## src/rtl/counter.sv

```systemverilog
// Up/down counter with parallel load and synchronous reset.
// Priority on each rising edge is reset, then load, then count in the direction set by up.
module counter #(
  parameter int WIDTH = 4
) (
  input  logic             clock,
  input  logic             reset,
  input  logic             load,
  input  logic             up,
  input  logic [WIDTH-1:0] load_data,
  output logic [WIDTH-1:0] count
);

  // Reset and load are tested first, so a don't-care up or load_data cannot reach count
  always_ff @(posedge clock) begin
    if (reset) begin
      count <= '0;
    end else if (load) begin
      count <= load_data;
    end else if (up) begin
      count <= count + WIDTH'(1);
    end else begin
      count <= count - WIDTH'(1);
    end
  end

endmodule

```

## config.mk

```make
export PLATFORM = ihp-sg13g2
export DESIGN_NAME = counter
export DESIGN_NICKNAME = d
export VERILOG_FILES = /design/src/rtl/counter.sv
export SDC_FILE = /design/constraint.sdc
export NUM_CORES = 1
export LEC_CHECK = 0
export CORE_AREA = 22 22 85 88
export CTS_CLUSTER_DIAMETER = 150
export DETAILED_ROUTE_END_ITERATION = 10
export DIE_AREA = 0 0 107 110
export DONT_BUFFER_PORTS = 1
export HOLD_SLACK_MARGIN = 0.08
export PLACE_DENSITY_LB_ADDON = 0.05
export SLEW_MARGIN = 10
export SYNTH_ARGS = -nofsm -noshare
export SYNTH_HDL_FRONTEND = slang
export SYNTH_SLANG_ARGS = --single-unit
```

## constraint.sdc

```tcl
create_clock -name clock -period 2.1 [get_ports clock]
set_input_delay 0.21 -clock clock [delete_from_list [all_inputs] [get_ports clock]]
set_output_delay 0.21 -clock clock [all_outputs]
set_load 0.05 [all_outputs]
```

==> results.yml, run 1 <==
hold_path:
  whs_path_depth: 1
  min_path_type: "in -> reg"
  hp-start: "reset"
  holdPathEnd: "count[1]$_SDFF_PP0_"
worst_setup_path:
  cp_max_fo: 6
  crit_path_max_incr_delay_ns: 0.38
  cp.arrival_ns: 0.95
  critPathRequiredTime_ns: 2.12
  slowest_stage: "dfrbpq_1"
  start_kind: "register"
  critPathTopFamily: "flip-flops"
  path_cells: "xnor2_1 > mux2_1 > a21oi_2"
  cp-end-kind: "register"
  worst-r2r-cell-count: 3
  critical_path_class: "reg -> reg"
  r2r-end: "count[1]$_SDFF_PP0_"
  path_buf_inv: 0
  timing.rr.start: "count[1]$_SDFF_PP0_"
  r2r_setup_slack_ns: 1.16
placement:
  dp_cells: 32
  routabilityCongestion: 0.482
  pre_cts_ws_ns: 1.17
  io_buffers: 0
  placed_area_sq_um: 499
die:
  taps: 0
  start_util_pct: 12.4
  dieArea_sq_um: 11800
  die_w_um: 107
  rows: 17
  core_sq_um: 4040
  die_h_um: 110
  ios: 12
layout:
  regMostFlops: "count"
  antenna_cells: 0
  layout.nets: 45
  final-instance-count-excl-fill: 35
  largest_register_ffs: 4
  final_area_sq_um: 526
  reg.largest.list: "count x4"
  syn_to_final_growth_pct: 5.07
  layout-drive-gt1-share_pct: 14.3
  nFillCells: 313
drt:
  route.detailed.drc: 0
  ant_nets: 0
  firstDrtPassIters: 3
  vias_per_cell: 5.86
  drt_iter0_drc: 5
  vias: 205
  wl_mm: 1.17
  wl_per_cell_um: 33.5
pwr:
  peakVddDrop_uv: 499
  p_leak_nw: 218
  p_comb_share_pct: 7.7
  p_seq_share_pct: 67.4
  clock_power_share_pct: 24.9
  intPower_w: 0.000147
  p_per_area_nw_per_um2: 358
  p_sw_w: 0.0000409
  switching_share_pct: 21.7
run_status:
  status: "complete, no violations"
timing:
  drv_fanout: 0
  worst_slew_pin_slew_ns: 0.326
  max_slew_margin_pct: 87.0
  maxSlewViolCount: 0
  worst_slack_ns: 1.16
  finalSetupViolCount: 0
  rsz0062_at_grt: "false"
  fmax_ghz: 1.07
  timing.clock.skew_ns: 0.00101
  period_share_pct: 44.6
  final.min_clock_period_ns: 0.937
  finalHoldViolCount: 0
  tns_ns: 0
global_routing:
  grt-ovfl-total: 0
  antenna_found_initial: 0
  grt_use_total_pct: 1.61
  grt_max_degree: 11
  grt_pass1_wl_mm: 1.62
  grt_pass1_vias: 189
synthesis:
  ys_seq_area_share_pct: 39.1
  synth_most_common_cell: "dfrbpq_1"
  synth_area_sq_um: 501
  ys.flop_type: "dfrbpq_1"
  synth_cells: 30
  synth_top_area_share_pct: 39.1
  syn_area_per_cell_sq_um: 16.7
  synth_common_cells: "dfrbpq_1, nand2b_1, nor3_1"
  synth.largest_area_cell: "dfrbpq_1"
  yosys_warnings: 1
  synth.distinct_cells: 18
  yosys-top-cells-area: "dfrbpq_1, or4_1, nand2b_1, nor3_1, nand3b_1"
  synth-seq-cells: 4
clock_tree:
  h-tree-depth: 1
  clkTransAtPathRegs_ns: 0.03
  cts_made_buffers: 3
  clock_sinks: 4
  ctsHoldBuffers: 0
  clock_latency_ns: 0.13
  clockBufferDepth: 2
  cts.repair.resized: 0
  root_buffer: "buf_2"
  cts_tree: "built"
  cts_setup_buffers: 0
run:
  max_cap_violations: 0
==> cell families (layout without fill, tap and decap cells) <==
logic type | after synthesis | in the layout | share of synthesized area (%)
other cells | 1 | 4 | 1.45
mux | 1 | 1 | 3.62
compound gates | 4 | 4 | 8.33
flops | 4 | 4 | 39.1
buf+inv | 1 | 3 | 4.71
xor+xnor | 1 | 1 | 2.90
simple gates | 18 | 18 | 39.9
==> cells in the final DEF (no fill, tap or decap) <==
cell type / count
or4_1: 2
nand2b_1: 3
a21oi_2: 1
or2_1: 1
buf_2: 3
a21oi_1: 1
and4_1: 1
xnor2_1: 1
nor3_1: 3
tiehi: 4
and3_1: 1
o21ai_1: 2
dfrbpq_1: 4
nand2_1: 2
mux2_1: 1
nand3_1: 2
nand3b_1: 2
nor4_2: 1
==> power groups by stage <==
| stage | Combinational (W) | Clock, W | Sequential [W] |
|---|---|---|---|
| 4_1_cts | 0.0000146 | 0.0000496 | 0.000128 |
| 6_report | 0.0000145 | 0.0000469 | 0.000127 |
| 3_3_place_gp | 0.0000147 | 0 | 0.000129 |
| 2_1_floorplan | 0.0000160 | 0 | 0.000126 |
| 5_1_grt | 0.0000159 | 0.0000538 | 0.000129 |
| 3_5_place_dp | 0.0000145 | 0 | 0.000129 |
==> routing by layer <==
metal	global-route usage, %	up-vias	wire (um)
Metal3	2.55	0	510
Metal4	0	0	0
Metal1	-	119	-
Metal2	4.04	86	662
Metal5	0	-	0
==> metrics by stage <==
| step | hold slack (ns) | utilization, % | total power (W) |
|---|---|---|---|
| 3_3_place_gp | 0.265 | 12.3 | 0.000143 |
| 5_1_grt | 0.106 | 13.0 | 0.000198 |
| 6_report | 0.123 | 13.0 | 0.000189 |
| 2_1_floorplan | 0.260 | - | 0.000142 |
| 3_5_place_dp | 0.265 | 12.3 | 0.000143 |
| 4_1_cts | 0.117 | 13.0 | 0.000192 |
==> worst reg2reg max path: cells and delay by family (launching register included) <==
kind / cells / stage delay, ns
AOI/OAI and AO/OA: 1 / 0.07
xor gates and xnor gates: 1 / 0.18
DFF: 1 / 0.38
muxes: 1 / 0.20
==> worst max-delay path by stage <==
| stage | endpoint | cells past startpoint | slack [ns] | startpoint |
|---|---|---|---|---|
| floorplan | count[1]$_SDFF_PP0_ | 3 | 1.23 | count[1]$_SDFF_PP0_ |
| global placement | count[1]$_SDFF_PP0_ | 3 | 1.17 | count[1]$_SDFF_PP0_ |
| detailed placement | count[1]$_SDFF_PP0_ | 3 | 1.17 | count[1]$_SDFF_PP0_ |
| CTS | count[1]$_SDFF_PP0_ | 3 | 1.15 | count[1]$_SDFF_PP0_ |
| global route | count[1]$_SDFF_PP0_ | 3 | 1.13 | count[1]$_SDFF_PP0_ |
| finish | count[1]$_SDFF_PP0_ | 3 | 1.16 | count[1]$_SDFF_PP0_ |
==> layout make-up <==
type | count | area [sq um] | share of cell area, %
multi-input cells | 24 | 274 | 52.1
flip-flops and latches | 4 | 196 | 37.2
tie cells | 4 | 29.0 | 5.52
clock buffers | 3 | 27.2 | 5.17
Power figures use the tool's default switching activity.
==> inputs of run 2 (changes only) <==
clock period = 0.9 ns   (was 2.1 ns; I/O delays follow)
==> run 2 against run 1 <==
Compared with the run above: cell count rose by 26%; largest cell class unchanged; highest routed layer is now Metal4; clock skew down 0.00063 ns; via count rose by 16%.
==> results.yml, run 2 (synthesis results as in run 1) <==
timing:
  fmax_ghz: 1.34
  rsz0062_at_grt: "false"
  timing.clock.skew_ns: 0.000383
  max_slew_margin_pct: 91.1
  finalSetupViolCount: 0
  tns_ns: 0
  maxSlewViolCount: 0
  final.min_clock_period_ns: 0.749
  finalHoldViolCount: 0
  drv_fanout: 0
  worst_slew_pin_slew_ns: 0.223
  period_share_pct: 83.2
drt:
  wl_mm: 1.25
  drt_iter0_drc: 15
  firstDrtPassIters: 4
  vias_per_cell: 5.39
  wl_per_cell_um: 28.4
  route.detailed.drc: 0
  vias: 237
  ant_nets: 0
layout:
  reg.largest.list: "count x4"
  final_area_sq_um: 637
  antenna_cells: 0
  regMostFlops: "count"
  layout.nets: 54
  layout-drive-gt1-share_pct: 11.4
  mostFrequentLayoutCell: "dlygate4sd3_1"
  final-instance-count-excl-fill: 44
  final_cell_mix: "dlygate4sd3_1, dfrbpq_1, tiehi, buf_1"
  largest_register_ffs: 4
  syn_to_final_growth_pct: 27.2
die:
  start_util_pct: 12.4
  taps: 0
  core_sq_um: 4040
  die_h_um: 110
  die_w_um: 107
  ios: 12
  dieArea_sq_um: 11800
  rows: 17
placement:
  placed_area_sq_um: 528
  dp_cells: 36
  routabilityCongestion: 0.478
  io_buffers: 0
worst_setup_path:
  worst-r2r-cell-count: 3
  r2r-end: "count[1]$_SDFF_PP0_"
  timing.rr.start: "count[1]$_SDFF_PP0_"
  start_kind: "register"
  cp.arrival_ns: 0.77
  cp_max_fo: 6
  cp-end-kind: "register"
  r2r_setup_slack_ns: 0.15
  critical_path_class: "reg -> reg"
  critPathRequiredTime_ns: 0.92
global_routing:
  antenna_found_initial: 0
  grt_use_total_pct: 1.78
  grt_pass1_wl_mm: 1.93
  grt_max_degree: 10
  grt_pass1_vias: 271
  grt-ovfl-total: 0
run:
  max_cap_violations: 0
pwr:
  p_per_area_nw_per_um2: 729
  peakVddDrop_uv: 1890
  p_leak_nw: 213
hold_path:
  hp-start: "load"
  min_path_type: "in -> reg"
  holdPathEnd: "count[3]$_SDFF_PP0_"
  whs_path_depth: 2
clock_tree:
  clkTransAtPathRegs_ns: 0.03
  cts_made_buffers: 3
  h-tree-depth: 1
  cts.repair.resized: 0
  clock_latency_ns: 0.14
  clock_sinks: 4
  clockBufferDepth: 2
  root_buffer: "buf_2"
  cts_tree: "built"
  cts_setup_buffers: 0
run_status:
  status: "complete, no violations"
run 2: what timing repair did:
action                                  4_1_cts  5_1_grt
endpoints found under the setup margin        0        0
hold buffers                                  4        1
hold endpoints to repair                      2        1
run 2: report_power, final:
group	total (W)	internal, W	switching, W
registers	0.000271	0.000258	0.0000128
logic	0.0000811	0.0000368	0.0000443
clock network	0.000112	0.0000650	0.0000469
run 2: cell type report:
type / instances / area (sq um)
clock buffer: 3 / 27.2
fill: 309 / 3400
multi-input combinational: 24 / 274
sequential: 4 / 196
tie: 4 / 29.0
timing repair buffer: 9 / 111
run 2: layer usage:
| layer | track usage [%] | vias up | routed length, um |
|---|---|---|---|
| Metal1 | - | 137 | - |
| Metal2 | 4.45 | 98 | 712 |
| Metal5 | 0 | - | 0 |
| Metal3 | 2.83 | 2 | 536 |
| Metal4 | 0 | 0 | 2 |
run 2: how the worst max path moves through the flow:
stage | slack [ns] | from | end | depth (start not counted)
2_1_floorplan | 0.03 | count[1]$_SDFF_PP0_ | count[1]$_SDFF_PP0_ | 3
3_3_place_gp | 0.15 | count[1]$_SDFF_PP0_ | count[1]$_SDFF_PP0_ | 3
3_5_place_dp | 0.17 | count[1]$_SDFF_PP0_ | count[1]$_SDFF_PP0_ | 3
4_1_cts | 0.15 | count[1]$_SDFF_PP0_ | count[1]$_SDFF_PP0_ | 3
5_1_grt | 0.1 | count[1]$_SDFF_PP0_ | count[1]$_SDFF_PP0_ | 3
6_report | 0.15 | count[1]$_SDFF_PP0_ | count[1]$_SDFF_PP0_ | 3
run 2: through the flow:
| stage | utilization (%) | power [W] | setup slack (ns) | hold WS (ns) |
|---|---|---|---|---|
| 2_1_floorplan | - | 0.000331 | 0.0292 | 0.140 |
| 3_3_place_gp | 13.1 | 0.000340 | 0.150 | 0.145 |
| 3_5_place_dp | 13.1 | 0.000341 | 0.168 | 0.144 |
| 4_1_cts | 15.4 | 0.000469 | 0.146 | 0.0861 |
| 5_1_grt | 15.8 | 0.000488 | 0.0970 | 0.0877 |
| 6_report | 15.8 | 0.000464 | 0.151 | 0.0928 |
run 2: critical path, stage by stage, from the launching register on:
cell and delay [ns]:
dfrbpq_1 0.25, xnor2_1 0.13, mux2_1 0.19, a21oi_2 0.06
==> inputs of run 3 (changes only) <==
ABC_AREA = 1   (was default)
clock period = 0.8 ns   (was 0.9 ns; I/O delays follow)
==> run 3 against run 2 <==
Compared with the run above: combinational power rose by 43%; core utilization fell by 1.7 points; largest cell class unchanged; sequential power is 13% higher.
==> results.yml, run 3 <==
pwr:
  intPower_w: 0.000408
  clock_power_share_pct: 22.1
  p_sw_w: 0.000133
  p_per_area_nw_per_um2: 952
  switching_share_pct: 24.5
  p_comb_share_pct: 21.4
  peakVddDrop_uv: 3730
  p_seq_share_pct: 56.5
  p_leak_nw: 216
clock_tree:
  ctsHoldBuffers: 0
  cts_tree: "built"
  clockBufferDepth: 2
  cts_setup_buffers: 0
  root_buffer: "buf_2"
  clock_sinks: 4
  cts_made_buffers: 3
  clock_latency_ns: 0.14
  h-tree-depth: 1
  cts.repair.resized: 0
  clkTransAtPathRegs_ns: 0.03
synthesis:
  yosys_warnings: 1
  synth_top_area_share_pct: 41.2
  synth.largest_area_cell: "dfrbpq_1"
  yosys-top-cells-area: "dfrbpq_1, nand2_2, o21ai_1, a21oi_2, xnor2_1"
  syn_area_per_cell_sq_um: 14.9
  synth_common_cells: "nand2_2, dfrbpq_1, o21ai_1, a21oi_1, inv_1"
  synth_cells: 32
  synth_most_common_cell: "nand2_2"
  synth.distinct_cells: 15
  ys.flop_type: "dfrbpq_1"
  synth-seq-cells: 4
  ys_seq_area_share_pct: 41.2
  synth_area_sq_um: 475
hold_path:
  whs_path_depth: 2
  hp-start: "load_data[0]"
  holdPathEnd: "count[0]$_SDFF_PP0_"
  min_path_type: "in -> reg"
global_routing:
  grt_use_total_pct: 1.47
  grt_pass1_vias: 248
  grt_pass1_wl_mm: 1.56
  antenna_found_initial: 0
  grt_max_degree: 9
  grt-ovfl-total: 0
layout:
  layout.nets: 53
  regMostFlops: "count"
  syn_to_final_growth_pct: 19.5
  antenna_cells: 0
  final_cell_mix: "nand2_2, buf_1, o21ai_1, dfrbpq_2, tiehi"
  largest_register_ffs: 4
  reg.largest.list: "count x4"
  layout-drive-gt1-share_pct: 37.2
timing:
  max_slew_margin_pct: 90.7
  drv_fanout: 0
  period_share_pct: 91.1
  maxSlewViolCount: 0
  worst_slew_pin_slew_ns: 0.233
  timing.clock.skew_ns: 0.00159
  fmax_ghz: 1.37
  worst_slack_ns: 0.0712
  finalHoldViolCount: 0
  rsz0062_at_grt: "false"
  final.min_clock_period_ns: 0.729
  finalSetupViolCount: 0
  tns_ns: 0
worst_setup_path:
  critPathRequiredTime_ns: 0.81
  worst-r2r-cell-count: 6
  start_kind: "register"
  cp_max_fo: 2
  r2r_setup_slack_ns: 0.07
  cp-end-kind: "register"
  timing.rr.start: "count[1]$_SDFF_PP0_"
  r2r-end: "count[2]$_SDFF_PP0_"
  critical_path_class: "reg -> reg"
  cp.arrival_ns: 0.74
drt:
  wl_metal2_um: 504
  wl_mm: 1.01
  vias_per_cell: 4.74
  vias: 204
  wl_per_cell_um: 23.4
  ant_nets: 0
  firstDrtPassIters: 2
  route.detailed.drc: 0
  drt_iter0_drc: 18
  wl_metal4_um: 0
  wl_metal3_um: 500
placement:
  pre_cts_ws_ns: 0.0708
  routabilityCongestion: 0.496
  io_buffers: 0
  dpl.hpwl_um: 899
run:
  max_cap_violations: 0
die:
  dieArea_sq_um: 11800
  start_util_pct: 11.8
  taps: 0
  core_sq_um: 4040
  ios: 12
  die_w_um: 107
  die_h_um: 110
  rows: 17
run_status:
  status: "complete, no violations"
==> run 3: cell count changes in the layout (fill, tap and decap cells not counted), moves of 2 or more <==
cell           previous run  this run
dfrbpq_2                  0         4
or4_1                     2         0
o21ai_1                   2         4
dlygate4sd3_1             5         0
nand2_2                   0         5
nand3b_1                  2         0
nor3_1                    3         0
inv_1                     0         3
dfrbpq_1                  4         0
a21oi_1                   1         3
==> run 3: final cells by class <==
type | count | area [sq um]
fillers | 311 | 3470
multi-input cells | 23 | 245
flip-flops and latches | 4 | 203
repair buffers | 5 | 36.3
tie cells | 4 | 29.0
clock buffers | 3 | 27.2
inverters | 4 | 27.2
==> run 3: per-stage QoR <==
stage	power, W	hold slack (ns)	std cells	area [sq um]	util (%)
2_1_floorplan	0.000401	0.217	35	504	-
3_3_place_gp	0.000425	0.230	39	533	13.2
3_5_place_dp	0.000425	0.234	39	533	13.2
4_1_cts	0.000546	0.0882	42	561	13.9
5_1_grt	0.000574	0.0860	43	568	14.1
6_report	0.000541	0.0868	43	568	14.1
==> run 3: metal layers <==
layer   global-route usage [%]  up-vias  part of all wire [%]
Metal5                       0        -                     0
Metal3                    2.39        0                    50
Metal4                       0        0                     0
Metal1                       -      124                     -
Metal2                    3.64       80                    50
==> run 3: cell families (layout without fill, tap and decap cells) <==
group,after synthesis,in the layout,share of synthesized area [%]
other cells,1,4,1.53
flops,4,4,41.2
simple gates,11,11,22.9
buf+inv,4,12,5.73
xor+xnor,3,3,9.16
compound gates,9,9,19.5
==> run 3: how the worst max path moves through the flow <==
stage | startpoint | end | slack, ns
2_1_floorplan | count[1]$_SDFF_PP0_ | count[3]$_SDFF_PP0_ | 0.05
3_5_place_dp | count[1]$_SDFF_PP0_ | count[3]$_SDFF_PP0_ | 0.07
5_1_grt | count[1]$_SDFF_PP0_ | count[3]$_SDFF_PP0_ | 0.009
6_report | count[1]$_SDFF_PP0_ | count[2]$_SDFF_PP0_ | 0.07
4_1_cts | count[1]$_SDFF_PP0_ | count[3]$_SDFF_PP0_ | 0.06
3_3_place_gp | count[1]$_SDFF_PP0_ | count[3]$_SDFF_PP0_ | 0.1
==> run 3: critical path: stages (launching register included) <==
cell	delay, ns
dfrbpq_2	0.19
inv_4	0.03
nand2_2	0.05
a21oi_2	0.09
buf_1	0.09
xnor2_1	0.09
a21oi_1	0.07
==> run 3: power groups by stage <==
stage               logic [W]  registers [W]  clock network [W]
CTS                  0.000118       0.000306           0.000123
detailed placement   0.000117       0.000308                  0
finish               0.000116       0.000305           0.000119
global route         0.000131       0.000308           0.000136
global placement     0.000116       0.000308                  0
floorplan           0.0000644       0.000337                  0
